===== src/rtl/ir_filter.sv =====
`default_nettype none
// ============================================================================
// Module   : ir_filter
// Purpose  : Per-channel 2^DEPTH_LOG2-frame boxcar average and obstacle
//            detector for the four 12-bit IR channels from ADC_interface.
//            A frame is snapshotted on ADC_valid and the four channels are
//            updated one per cycle (CH0..CH3), then published in DONE.
// Ports    : clk, reset          - clock, asynchronous active-high reset
//            ADC_DATA[3:0]       - raw 12-bit samples, one word per channel
//            ADC_valid           - one-cycle new-frame strobe
//            IR_FILT[3:0]        - filtered value per channel
//            IR_obstacle[3:0]    - obstacle flag per channel
//            IR_valid            - one-cycle pulse when outputs updated
//            IR_primed           - sticky, first full window accepted
//            IR_overrun          - sticky, a frame was dropped
// Config   : IR_FILTER_HYST_EN   - defined: obstacle flag uses hysteresis
//                                  (set >= THRESH, clear < THRESH-HYST)
// Revision : 1.0 - initial release
// ============================================================================
module ir_filter #(
    parameter int          DEPTH_LOG2 = 2,
    parameter logic [11:0] THRESH     = 12'h800,
    parameter logic [11:0] HYST       = 12'h040
) (
    input  logic             clk,
    input  logic             reset,
    input  logic [3:0][11:0] ADC_DATA,
    input  logic             ADC_valid,
    output logic [3:0][11:0] IR_FILT,
    output logic [3:0]       IR_obstacle,
    output logic             IR_valid,
    output logic             IR_primed,
    output logic             IR_overrun
);

    localparam int c_DEPTH = 1 << DEPTH_LOG2;
    localparam int c_SW    = 12 + DEPTH_LOG2;

    localparam logic [2:0] c_S_IDLE = 3'd0;
    localparam logic [2:0] c_S_CH0  = 3'd1;
    localparam logic [2:0] c_S_CH1  = 3'd2;
    localparam logic [2:0] c_S_CH2  = 3'd3;
    localparam logic [2:0] c_S_CH3  = 3'd4;
    localparam logic [2:0] c_S_DONE = 3'd5;

    logic [2:0]            r_state;
    logic [2:0]            w_state_next;
    logic [3:0][11:0]      r_snap;
    logic [DEPTH_LOG2-1:0] r_wr_ptr;
    logic [3:0][11:0]      w_avg;
    logic [3:0]            w_obs_next;
    logic [3:0][11:0]      r_filt;
    logic [3:0]            r_obs;
    logic                  r_valid;
    logic                  r_primed;
    logic                  r_overrun;

    // ------------------------------------------------------------------
    // FSM next state
    // ------------------------------------------------------------------
    always_comb begin
        w_state_next = r_state;
        case (r_state)
            c_S_IDLE: if (ADC_valid) w_state_next = c_S_CH0;
            c_S_CH0:  w_state_next = c_S_CH1;
            c_S_CH1:  w_state_next = c_S_CH2;
            c_S_CH2:  w_state_next = c_S_CH3;
            c_S_CH3:  w_state_next = c_S_DONE;
            c_S_DONE: w_state_next = c_S_IDLE;
            default:  w_state_next = c_S_IDLE;
        endcase
    end

    // ------------------------------------------------------------------
    // Per-channel buffer and running sum. Channel n is updated in CHn.
    // The modular add/subtract is exact because the final sum always fits.
    // ------------------------------------------------------------------
    for (genvar gi = 0; gi < 4; gi++) begin : g_ch
        localparam logic [2:0] c_MY_STATE = 3'(c_S_CH0 + 3'(gi));

        logic [c_SW-1:0] r_sum;
        logic [11:0]     r_buf [c_DEPTH];
        logic [c_SW-1:0] w_new_sum;
        logic [c_SW-1:0] w_final_sum;

        assign w_new_sum = r_sum + c_SW'(r_snap[gi]) - c_SW'(r_buf[r_wr_ptr]);

        // Outputs are latched on the CH3 edge so they appear together with
        // IR_valid in DONE; channel 3's sum is still being written then,
        // so its freshly computed value is used directly.
        if (gi == 3) begin : g_last
            assign w_final_sum = w_new_sum;
        end else begin : g_prev
            assign w_final_sum = r_sum;
        end

        assign w_avg[gi] = w_final_sum[DEPTH_LOG2 +: 12];

        always_ff @(posedge clk or posedge reset) begin
            if (reset) begin
                r_sum <= '0;
                for (int i = 0; i < c_DEPTH; i++) begin
                    r_buf[i] <= '0;
                end
            end else if (r_state == c_MY_STATE) begin
                r_sum           <= w_new_sum;
                r_buf[r_wr_ptr] <= r_snap[gi];
            end
        end
    end

    // ------------------------------------------------------------------
    // Obstacle flag
    // ------------------------------------------------------------------
`ifdef IR_FILTER_HYST_EN
    localparam logic [11:0] c_CLR_LEVEL = THRESH - HYST;

    always_comb begin
        w_obs_next = r_obs;
        for (int n = 0; n < 4; n++) begin
            if (w_avg[n] >= THRESH) begin
                w_obs_next[n] = 1'b1;
            end else if (w_avg[n] < c_CLR_LEVEL) begin
                w_obs_next[n] = 1'b0;
            end
        end
    end
`else
    logic w_hyst_unused;
    assign w_hyst_unused = ^HYST;

    always_comb begin
        w_obs_next = '0;
        for (int n = 0; n < 4; n++) begin
            w_obs_next[n] = (w_avg[n] >= THRESH);
        end
    end
`endif

    // ------------------------------------------------------------------
    // Control and output registers
    // ------------------------------------------------------------------
    always_ff @(posedge clk or posedge reset) begin
        if (reset) begin
            r_state   <= c_S_IDLE;
            r_snap    <= '0;
            r_wr_ptr  <= '0;
            r_filt    <= '0;
            r_obs     <= '0;
            r_valid   <= 1'b0;
            r_primed  <= 1'b0;
            r_overrun <= 1'b0;
        end else begin
            r_state <= w_state_next;
            r_valid <= (r_state == c_S_CH3);
            if (ADC_valid) begin
                if (r_state == c_S_IDLE) begin
                    r_snap <= ADC_DATA;
                end else begin
                    r_overrun <= 1'b1;
                end
            end
            if (r_state == c_S_CH3) begin
                r_filt <= w_avg;
                r_obs  <= w_obs_next;
                // wr_ptr has advanced once per earlier frame, so all-ones
                // marks the frame that completes the first window.
                if (&r_wr_ptr) begin
                    r_primed <= 1'b1;
                end
            end
            if (r_state == c_S_DONE) begin
                r_wr_ptr <= r_wr_ptr + DEPTH_LOG2'(1);
            end
        end
    end

    assign IR_FILT     = r_filt;
    assign IR_obstacle = r_obs;
    assign IR_valid    = r_valid;
    assign IR_primed   = r_primed;
    assign IR_overrun  = r_overrun;

endmodule
`default_nettype wire


===== config.mk =====
export PLATFORM = asap7
export DESIGN_NAME = ir_filter
export DESIGN_NICKNAME = d
export VERILOG_FILES = /design/src/rtl/ir_filter.sv
export SDC_FILE = /design/constraint.sdc
export NUM_CORES = 1
export LEC_CHECK = 0
export BUFFER_PORTS_ARGS = -buffer_cell BUFx4_ASAP7_75t_R
export CORE_UTILIZATION = 25
export CORNER = WC
export DETAILED_ROUTE_END_ITERATION = 12
export PLACE_DENSITY = 0.52
export SETUP_SLACK_MARGIN = 2.0
export SYNTH_ARGS = -nofsm -noshare
export SYNTH_HDL_FRONTEND = slang
export SYNTH_SLANG_ARGS = --single-unit

===== constraint.sdc =====
# times in ps, capacitances in fF
create_clock -name clk -period 2270 [get_ports clk]
set_clock_uncertainty 15 [all_clocks]
set_input_delay 227 -clock clk [delete_from_list [all_inputs] [get_ports clk]]
set_output_delay 227 -clock clk [all_outputs]
set_load 1 [all_outputs]

; ---- Word-level counts from Yosys, hierarchy flattened
; Index checks and enable logic that the tools add are counted.
[totals]
regBits = 356
wordCells = 82
in_bits = 51
output_inout_bits = 55
[op_classes]
reduce_logical = 5
bitwise_logic = 2
n_lt_le_gt_ge = 6
eq_ne = 6
muxes = 20
add_sub_neg = 9
[ops]
columns = op, n
row1 = $bwmux W48, 4
row2 = $mux W12, 9
row3 = $bmux W12 S2, 4
row4 = $add A14 B12 Y14, 4
row5 = $sub A14 B12 Y14, 4
row6 = $ge A12 B12 Y1 const B, 4
row7 = $demux W12 S2, 1
row8 = $pmux W3 S5, 1
row9 = $eq A3 B2 Y1 const B, 2
row10 = $eq A3 B3 Y1 const B, 2
row11 = $reduce_and A2 Y1, 2
row12 = $eq A3 B1 Y1 const B, 1
row13 = $ge A3 B3 Y1 const B, 1
row14 = $logic_not A3 Y1, 1
row15 = $lt A3 B1 Y1 const B, 1
row16 = $mux W3, 1
row17 = $not A2 Y3, 1
row18 = $reduce_and A3 Y1, 1
row19 = $add A2 B1 Y2 const B, 1
row20 = $ne A2 B2 Y1 const B, 1
row21 = $logic_and A1 B1 Y1, 1
row22 = $not A1 Y1, 1

; ---- Logic depth before layout (Yosys ltp)
; Gate-level depths: netlist of the first run.
[logic_depth]
word_depth = 6
depth_mapped = 17
depth_no_buf = 14

; ---- Worst setup path after synthesis of the first run
; OpenSTA, ideal clock, no wires.
[synth_timing]
path_kind = register to register
from = reg r_wr_ptr[1]
to = reg g_ch[0].r_sum[13]
path_stages_with_launch = 17
slack_ps = 1293.6
setup_ps = 32.4
synth_period_minus_slack_ps = 976.4
arrival_ps = 929.0
path_buffers = 5
required_time_ps = 2222.6
path_cell_list = DFFASRHQNx1 > BUFx2 > BUFx2 > BUFx2 > BUFx2 > NAND2x1 > OA211x2 > AO21x1 > FAx1 > XOR2x2 > AND4x1 > AND3x1 > AO21x1 > OR4x1 > AND5x1 > OA211x2 > BUFx6f
[synth_between]
elab_chain_cells = 5
[synth_lines]
columns = item, line
row1 = start: declaration, 49  ; logic [DEPTH_LOG2-1:0] r_wr_ptr;
row2 = start signal: assignment, 173  ; r_wr_ptr <= r_wr_ptr + DEPTH_LOG2'(1);
row3 = $not A2 Y3 (not written as such), 86  ; assign w_new_sum = r_sum + c_SW'(r_snap[gi]) - c_SW'(r_buf[r_wr_ptr]);
row4 = $bmux W12 S2, 86
row5 = $mux W12 (not written as such) (2 in a row), 86
row6 = $sub A14 B12 Y14, 86
row7 = end signal: assignment, 106  ; r_sum <= w_new_sum;
row8 = end: declaration, 81  ; logic [c_SW-1:0] r_sum;
; No other way between the ends. The select of a mux whose other input is x is not followed.
; A chain may end at the register's enable or synchronous reset.

; ---- Worst setup path in the final report of the first run
[layout_timing]
from = reg r_wr_ptr[1]
to = reg g_ch[1].r_sum[12]
[layout_between]
elab_chain_cells = 5
[layout_lines]
columns = item, line
row1 = $not A2 Y3 (not written as such), 86
row2 = $bmux W12 S2, 86
row3 = $mux W12 (not written as such) (2 in a row), 86
row4 = $sub A14 B12 Y14, 86
row5 = end signal: assignment, 106
row6 = end: declaration, 81
; No other way between the ends. The select of a mux whose other input is x is not followed.

==> impl_summary.md, run 1 <==
Place
The half-perimeter wire length of the detailed placement result is roughly 5 mm. The placer's final routability congestion estimate is between 0.5 and 0.6. The count of buffers inserted at the top-level ports is 105.

STA
The number of failing hold endpoints at the final stage was 0. The final clock period utilization by the worst path is 0.4882. The final critical delay including setup and external delays is ~1100 ps. Static timing analysis puts the maximum clock frequency at ~900 MHz. The max-slew violation count came to 0. Setup repair after global routing left no endpoint under its margin. The relative slew slack is 0.1438. Adding up every negative setup slack in the final design gives 0 ps. Setup violations remaining at the end of the flow were counted as 0.

For the pin with the worst max-slew slack, the measured transition is ~270 ps.

Synthesis
The synthesized instance count is slightly above 2000. The leading area contributor after synthesis is DFFASRHQNx1. The dominant cell by count in the synthesized netlist is DFFASRHQNx1.

The area share of the leading cell type in the synthesized netlist is 0.4298. For this run, the leading register cell type out of synthesis is DFFASRHQNx1. Sorting the synthesized cells by how often they occur yields DFFASRHQNx1, NAND2x1, AND3x1, AOI21x1, OA21x2. Synthesis instantiated between 40 and 50 different standard cells from the library. The sequential share of the synthesized area is 0.4298. The area of the mapped netlist is roughly 300 µm². The synthesized area per cell is 0.1476 µm². After synthesis, the share of flip-flops with an asynchronous set or reset is 1.000. For this run, the number of Yosys warnings is 1. The synthesized design contains 340 register bits. By area the synthesized netlist is led by DFFASRHQNx1, AOI21x1, NAND2x1.

Job
The max-cap violation count is 0.

Clocking
The number of clock buffers inserted by TritonCTS is 24. The number of buffers between clock root and the deepest sink is 3. CTS saw 340 sinks.

The post-cts resize count is 0. The later pin in the worst-skew pair is clocked with a latency of about 140 ps. The clock-pin slew of the registers on the worst-case setup and hold paths is 24 ps. The cell sitting at the root of the clock tree is a BUFx8. TritonCTS built the clock tree.

The hold-fix buffer count after cts is 0. The number of H-tree levels is 1. In this run the post-CTS setup repair buffer count came out at 0.

Worst setup path
On the worst path, the slowest cell contributes a delay of between 150 and 200 ps. The arrival time of data at the critical path endpoint is between 1000 and 1500 ps. The critical path is of the reg -> reg type.

The sort of element at the end of the critical path is a flop. The kind of cell adding the most delay to the critical path is buffers and inverters. The critical path goes through INVx3, BUFx2, OAI21x1, AO21x1, FAx1, INVx1, FAx1, MAJx2, AO21x1, AND3x1, AO21x1, OA211x2, NOR2x1, AND3x1. The sort of element at the start of the critical path is a flop.

The library cell appearing most often on the critical path is AO21x1. The critical path's slowest cell is DFFASRHQNx1. The required time of the critical path is about 2400 ps.

Together, buffers and inverters on the worst path number 3. Along the worst path, the maximum fanout reaches 33.

GRT
The total routing resource utilization after global routing is 0.06304. Entering global routing, the biggest net connects between 80 and 90 pins. The total congestion overflow after global routing is 0. The number of global-route vias before repair is 17990. The first global-routing pass estimated 10.81 mm of wire.

Status
The run finished with clean final reports.

Hold path
The path class of the tightest hold or removal check is reg -> reg.

Route
The wire length after detailed routing is 7.098 mm. For this block, wires on M2 add up to just over 3 mm. The number of vias after detailed routing is between 15000 and 20000.

The detailed router's first-iteration violation count is ~450. The DRC violations left is 0. Dividing the detail-routed wire length by the instance count gives 2.608 µm. The pre-antenna-repair detailed-routing pass consisted of 4 iterations. The routed design uses 350 µm of M4 wire.

In the routed layout, each cell is associated on average with a via count of 7.252. Once detail routing completed, the nets flagged for antenna violations numbered 0. The routed design uses 3.587 mm of M3 wire.

Floorplanning
The area of the die is about 0.0013 mm². The width of the die is roughly 37 µm. In this run the core area contains 127 standard-cell rows. During I/O placement, the number of pins put on the boundary was ~110. The total core area is ~0.0012 mm².

The chip height is ~37 µm. For this configuration, the core starts out at a cell density of 0.2531.

Finish
The net total in the final layout is 2487. The repair_antennas step left the layout with diodes totalling 0. Of the cells placed in the final design, the portion with a size suffix greater than 1 is 0.2820. The growth of design area from synthesis to finish is 12.31%.
[logic make-up after synthesis]
kind of cell             share of synthesized area
AO/OA/AOI/OAI                               0.2388
other                                    0.0001459
XOR/XNOR                                   0.04867
flip-flops                                  0.4298
buffers and inverters                      0.05513
adder cells (fa/ha/maj)                    0.04361
AND/OR/NAND/NOR                             0.1839
[state kept, by name (all words and copies together) (netlist names)]
signal,cells
IR_FILT,45
IR_obstacle,3
IR_overrun,1
IR_primed,1
IR_valid,1
g_ch.r_buf,192
g_ch.r_sum,44
r_snap,48
r_state,3
r_wr_ptr,2
[worst register-to-register path: stages (launching register included)]
cell	delay, ps
DFFASRHQNx1	173
INVx3	142
BUFx2	138
OAI21x1	34
AO21x1	42
FAx1	146
INVx1	44
FAx1	46
MAJx2	56
AO21x1	41
AND3x1	37
AO21x1	47
OA211x2	61
NOR2x1	19
AND3x1	38
[layout make-up]
| class | count | area [µm²] |
|---|---|---|
| tie | 340 | 14.87 |
| timing repair buffer | 136 | 13.94 |
| multi-input combinational | 1417 | 154.4 |
| sequential | 340 | 128.9 |
| inverter | 129 | 5.788 |
| clock buffer | 28 | 8.136 |
| fill | 5388 | 848.3 |
| clock inverter | 14 | 1.487 |
| tap | 318 | 9.273 |
[placed cells by master (no fill, tap or decap), types with 25 or more instances in the layout]
cell type,count
DFFASRHQNx1,340
TIEHIx1,340
NAND2x1,219
AND3x1,200
AOI21x1,185
OA21x2,148
INVx1,124
BUFx4,105
AO21x1,102
OA211x2,78
XOR2x2,66
AND2x2,64
OR2x2,64
OAI21x1,50
FAx1,48
OR3x1,32
XNOR2x2,25
MAJx2,25
[path summary, 6_finish.rpt]
kind / from / end / slack, ps / depth (start not counted)
min in group asynchronous: reset / g_ch[0].r_sum[12] / 114 / 2
max: r_wr_ptr[1] / g_ch[1].r_sum[12] / 1162 / 14
min: IR_overrun / IR_overrun / 65 / 1
max in group asynchronous: reset / g_ch[1].r_buf[45] / 1631 / 5
min reg2reg: IR_overrun / IR_overrun / 65 / 1
max reg2reg: r_wr_ptr[1] / g_ch[1].r_sum[12] / 1162 / 14
[routing by layer]
metal  vias to the layer above  global-route usage
M7                           -                   0
M6                           0                   0
M5                           2            0.009029
M4                         111             0.01111
M3                         657              0.1318
M2                       11760              0.1534
M1                        7213                   -
[through the flow]
stage               instances  hold slack [ps]  setup slack, ps  instance area [µm²]  utilization
floorplan                2371            62.67            366.5                314.7            -
global placement         2678            66.11             1161                326.5       0.2756
detailed placement       2678            66.87             1157                326.5       0.2756
CTS                      2720            66.65             1155                336.2       0.2837
global route             2722            69.52             1121                336.8       0.2842
finish                   2722            64.94             1162                336.8       0.2842
Power of run 1 is left out: the tool's default activity adds up to more than one toggle a clock period on the data nets, which glitch-free logic cannot reach.
==> run 2: changes to the inputs <==
clock period = 1030 ps   (was 2270 ps; I/O delays follow)
==> run 2 against run 1 <==
Net effect: die area is the same; sequential share of layout area shrank 0.56 points; worst hold slack lost 52 ps; sequential cell count is the same; largest cell class unchanged.
==> impl_summary.md, run 2 (synthesis gave the netlist of run 1 again) <==
Status
The flow ran to the end, and the final reports show no timing, DRC or antenna violations.

Floorplanning
The number of ports placed on the die boundary is ~110. In this run the standard cell core region covers approximately 0.0012 mm². The floorplan step set the die width to ~37 µm. The die covers about 0.0013 mm². Measured along the y axis, the die boundary spans between 30 and 40 µm. The floorplan has between 100 and 150 rows. The starting density of the core is 0.2531.

Hold path
The path class of the tightest hold or removal check is in -> reg. The launch instance of the worst min-delay path is ADC_DATA[3]. The sink of the worst hold path is r_snap[3]. The number of cells on the worst hold path is 3.

Route
For this run, the detailed router's first-pass iteration total came to 4. The routed length on M4 is 324 µm. After detailed routing, the wire length on M2 is between 3 and 4 mm. Summing over every cut layer, the via total after detailed routing is ~20000.

The length of routed M3 wiring is about 3.4 mm. After detailed routing, the number of vias per cell comes to 7.212. The detailed router's first-iteration violation count is around 420. The DRC violations left is 0. The wire length after detailed routing is approximately 7.0 mm. Dividing the detail-routed wire length by the instance count gives around 2.5 µm. The number of nets with antenna violations after detailed routing is 0.

Place
The placer's final routability congestion estimate is about 0.55. After legalization and detailed placement, the total HPWL measured a little under 5 mm. The count of buffers added on input and output ports is approximately 110.

STA
The number of failing hold endpoints at the final stage is 0. The maximum operating frequency is 1065 MHz. The max-slew violation count came to 0.

The final total negative setup slack is 0 ps. For the pin with the worst max-slew slack, the measured transition is approximately 270 ps. The relative slew slack is 0.1677. The final clock period utilization by the worst path is 0.9118. Setup repair after global routing left no endpoint under its margin. Setup violations remaining at the end of the flow were counted as 0. The worst path in the final design needs a cycle of 939.2 ps, including I/O delays and setup.

GRT
Entering global routing, the biggest net connects 79 pins. The total routing resource utilization after global routing is 0.06206. The number of global-route vias before repair is 17940. The total congestion overflow after global routing is 0. The global-route wire length before repair is 10.64 mm.

Finish
Of the cells placed in the final design, the portion with a size suffix greater than 1 is 0.3006. The net total in the final layout is between 2000 and 3000. Across the whole layout, storage elements account for roughly 130 µm². In the layout the commonest cells are DFFASRHQNx1, TIEHIx1, NAND2x1. The register with the highest flop count is g_ch.r_buf. The footprint of the multi-input gates is around 150 µm².

From synthesis to final layout, the design area changed by 13.99%. The register with the most flip-flops in the layout has approximately 190 of them. The filler cells instantiated in the layout total around 5400. The number of diodes added for antenna fixing is 0.

Worst setup path
Traced cell by cell, the critical path runs through BUFx5, NAND2x1, OA211x2, AO21x1, FAx1, OA211x2, AO21x1, AO221x1, AO221x1, AO21x1, XOR2x2, OA21x2. The cell that appears most often on the critical path is AO21x1. The critical path's slowest cell is FAx1. The reg2reg setup slack is about 91 ps. The beginning of the worst register-to-register path is r_wr_ptr[1].

Among cell families on the critical path, the largest total delay comes from compound AO/OA/AOI/OAI gates. The required time of the critical path is ~1100 ps. The arrival time of data at the critical path endpoint is a little over 1000 ps. The sort of element at the start of the critical path is a flop. For this run, the slowest stage of the critical path takes 154 ps. The endpoint of the most critical register-to-register path is g_ch[0].r_sum[11].

The worst-path maximum fanout is 49. STA classifies the critical path endpoint as a flop. The critical path is of the reg -> reg type. Together, buffers and inverters on the worst path number 1. The depth of the worst register-to-register path is 12.

Clocking
Clock-pin slew was measured on the worst setup and hold paths at ~24 ps. The number of sinks on the clock net is between 300 and 400. The hold-fix buffer count after cts is 55. TritonCTS built the clock tree. The worst-skew pair later-pin latency is between 100 and 150 ps. After clock tree synthesis, the repair step resized 0 gates. The number of buffers between clock root and the deepest sink is 3. The number of buffers inserted by post-CTS setup repair is 0.

The number of H-tree levels is 1. Buffers inserted during clock tree synthesis total 24. Clock tree synthesis selected as its root buffer the cell BUFx8.

Job
The tool flagged a number of max-cap violations equal to 0.
## run 2: stage by stage
stage               std cells  setup slack, ps    util  instance area [µm²]  hold WS (ps)
floorplan                2371            53.56       -                314.7         62.67
global placement         2688            123.3  0.2765                327.7         65.14
detailed placement       2688            108.8  0.2765                327.7         67.46
CTS                      2786            96.66  0.2885                341.8        0.2483
global route             2786            63.77  0.2885                341.8         1.898
finish                   2786            90.82  0.2885                341.8         12.70
## run 2: area by class of cell
type                            count  share of cell area
Multi-Input combinational cell   1417              0.4518
Inverter                          129             0.01702
Tie cell                          340             0.04350
Tap cell                          318             0.02713
Sequential cell                   340              0.3770
Clock inverter                     12            0.004990
Clock buffer                       31             0.02461
Timing Repair Buffer              199             0.05395
## run 2: routing by layer
metal / track usage / vias up / share of wire
M6: 0 / 0 / 0
M5: 0.01021 / 0 / 0.023
M2: 0.1562 / 11990 / 0.44
M7: 0 / - / 0
M3: 0.1254 / 661 / 0.49
M4: 0.009778 / 108 / 0.046
M1: - / 7340 / -
## run 2: worst max-delay path by stage
stage / cells past startpoint / from / slack (ps) / end
after detailed placement: 12 / r_wr_ptr[1] / 109 / g_ch[2].r_sum[13]
after CTS: 12 / r_wr_ptr[1] / 97 / g_ch[2].r_sum[13]
final: 12 / r_wr_ptr[1] / 91 / g_ch[0].r_sum[11]
after global placement: 12 / r_wr_ptr[1] / 123 / g_ch[2].r_sum[13]
after global routing: 12 / r_wr_ptr[1] / 64 / g_ch[2].r_sum[13]
after floorplan: 16 / r_wr_ptr[1] / 54 / g_ch[0].r_sum[13]
## run 2: worst min-delay path: stages
cell and delay, ps:
BUFx2 23, BUFx4 37, OA21x2 35
Power of run 2 is left out for the same reason.
==> run 3: changes to the inputs <==
CORE_UTILIZATION = 35   (was 25)
PLACE_DENSITY = 0.63   (was 0.52)
==> run 3 against run 2 <==
Net effect: worst setup slack worse by 4.9 ps; routed wire length fell by 9.0%; maximum frequency shrank 0.52%; die area is 27% lower; sequential share of layout area rose by 0.38 points; via count grew 0.63%; register-to-register slack worse by 5 ps; final cell count decreased by 2.2%; worst hold slack improved by 1.6 ps; critical path depth up 2; utilization rose by 11 points; highest routed layer unchanged; critical endpoint is now g_ch[1].r_sum[12].
==> impl_summary.md, run 3 (synthesis gave the netlist of run 1 again) <==
Status
The run finished with clean final reports.

Finish
The net count of the finished layout is approximately 2500. Relative to the synthesized area, the layout overhead comes to 12.86%. The final core utilization is 0.3973.

The register with the most flip-flops in the layout has between 150 and 200 of them. More flip-flops sit in one register than any other, and that register is g_ch.r_buf. Of the cells placed in the final design, the portion with a size suffix greater than 1 is 0.2969.

After routing the design area is around 340 µm². In the layout the commonest cells are DFFASRHQNx1, TIEHIx1, NAND2x1. The number of antenna diodes in the final layout is 0. The number of fill cells is 4098.

Clocking
The TritonCTS clock tree is done. The longest clock path from root to sink contains 3 buffers. The tree is rooted in a BUFx8. The number of clock buffers inserted by TritonCTS is 22. CTS built an H-tree with a depth of 1. In this run the post-CTS setup repair buffer count came out at 0.

The clock reaches the later pin of the worst-skew pair after around 130 ps. The number of gates resized after CTS was 0. Clock-pin slew was measured on the worst setup and hold paths at around 23 ps. Counting every sink on the clock net gives 340.

GRT
The global-route wire length before repair is about 10 mm. The number of global-route vias before repair is 18490. Entering global routing, the biggest net connects 78 pins. The total congestion overflow after global routing is 0. In the global route stage, overall resource usage came out at 0.07808.

STA
The worst pin sits at a relative slew slack of 0.1798. The number of failing hold endpoints at the final stage is 0. The max-slew violation count was 0. The maximum operating frequency is between 1000 and 1500 MHz. The final-report setup violation count is 0. The worst-margin pin slew is 262.5 ps. Hold timing on the final database bottoms out at a slack of ~14 ps. Setup repair after global routing left no endpoint under its margin.

The final clock period utilization by the worst path is 0.9166. The final critical delay including setup and external delays is 944.1 ps. For the final routed database, the setup TNS stands at 0 ps.

Worst setup path
The required time of the critical path is roughly 1100 ps. The library cell appearing most often on the critical path is AO21x1. Of all nets on the critical path, the largest fanout is 42. At the worst endpoint, the arrival time is just over 1000 ps. Walking the worst path, the cells encountered are BUFx3, NAND2x1, OA211x2, AO21x1, FAx1, INVx1, FAx1, MAJx2, AO21x1, AND3x1, AO21x1, OA211x2, NOR2x1, AND3x1.

The number of buffer and inverter instances along the worst setup path is 2. Counting buffers and inverters, the worst setup path is 14 cells deep. STA classifies the critical path endpoint as a flop. The sort of element at the start of the critical path is a flop. The biggest cell delay along the critical path is about 160 ps. The critical path's slowest cell is FAx1.

The kind of cell adding the most delay to the critical path is adder cells. The worst setup path is of the reg -> reg kind. Counting cells, the worst reg-to-reg path comes to 14.

Floorplanning
The chip height is ~31 µm. The die is 31.27 µm wide. The floorplan step defined a die boundary enclosing roughly 980 µm².

The initialized floorplan defines 108 standard-cell rows. The total area inside the core boundary comes to ~850 µm². For this configuration, the core starts out at a cell density of 0.3520.

The number of ports placed on the die boundary is between 100 and 150.

Route
For this block, wires on M2 add up to roughly 2.5 mm. After detailed routing, the M4 layer carries approximately 480 µm of wire. The first-pass detailed-route iteration total is 4.

The detailed router finished its first iteration with between 400 and 500 violations. The number of nets with antenna violations after detailed routing is 0. The DRC violations left is 0.

After detailed routing, the average wire length per cell comes to around 2.3 µm. The number of vias after detailed routing is approximately 20000. The wire length after detailed routing is 6.399 mm. The number of vias per cell is between 7 and 8. Wire segments on M3 add up to about 3.2 mm in the final route.

Place
The count of buffers added on input and output ports is ~110. The half-perimeter wire length of the detailed placement result is 4.448 mm. The total cell area at the placement stage is 326.1 µm². At the end of routability-driven placement, the weighted congestion stood at around 0.58.

Hold path
Counting instances, the worst hold path has a depth of 3. In this run the worst hold path is classified as in -> reg.

Job
The max-cap violation count is 0.
run 3: cell types whose count changed in the layout (fill, tap and decap cells not counted), moves of 2 or more:
cell    delta
BUFx3      -2
BUFx5      -5
BUFx6f     +2
BUFx8      -3
INVx3      -2
run 3: path summary, 6_finish.rpt:
| kind | start | end | slack [ps] |
|---|---|---|---|
| hold / removal | ADC_valid | IR_overrun | 14 |
| setup reg to reg | r_wr_ptr[1] | g_ch[1].r_sum[12] | 86 |
| max in group asynchronous | reset | g_ch[0].r_sum[8] | 707 |
| min in group asynchronous | reset | IR_FILT[26] | 22 |
| setup / recovery | r_wr_ptr[1] | g_ch[1].r_sum[12] | 86 |
| hold reg to reg | g_ch[0].r_buf[23] | g_ch[0].r_buf[23] | 67 |
run 3: timing repair:
action,CTS,global route
hold buffers,48,1
endpoints found under the setup margin,0,0
endpoints found under the hold margin,50,1
run 3: worst reg2reg max path, delay by kind of cell, from the launching register on:
kind	cells	stage delay, ps
adder cells (fa/ha/maj)	3	260
AO/OA/AOI/OAI	5	251
buffers and inverters	2	146
AND/OR/NAND/NOR	4	128
flip-flops	1	106
run 3: metal layers:
layer  up-vias  GRT usage  part of all wire
M1        7317          -                 -
M2       11780     0.1901              0.39
M3        1022     0.1632              0.50
M4         103    0.01301             0.075
M5           0    0.01360             0.025
M6           0          0                 0
M7           -          0                 0
run 3: layout make-up:
class | instances | area, µm² | share of cell area
multi-input combinational | 1417 | 154.4 | 0.4563
sequential | 340 | 128.9 | 0.3808
timing repair buffer | 191 | 17.76 | 0.05247
tie | 340 | 14.87 | 0.04394
clock buffer | 32 | 8.063 | 0.02382
tap | 271 | 7.902 | 0.02335
inverter | 129 | 5.817 | 0.01719
clock inverter | 6 | 0.7436 | 0.002197
run 3: stage by stage:
step / setup slack, ps / std cells
global placement: 111.8 / 2639
floorplan: 53.56 / 2371
finish: 85.89 / 2726
global route: 53.51 / 2726
detailed placement: 92.01 / 2639
CTS: 88.52 / 2725
Power of run 3 is left out for the same reason.
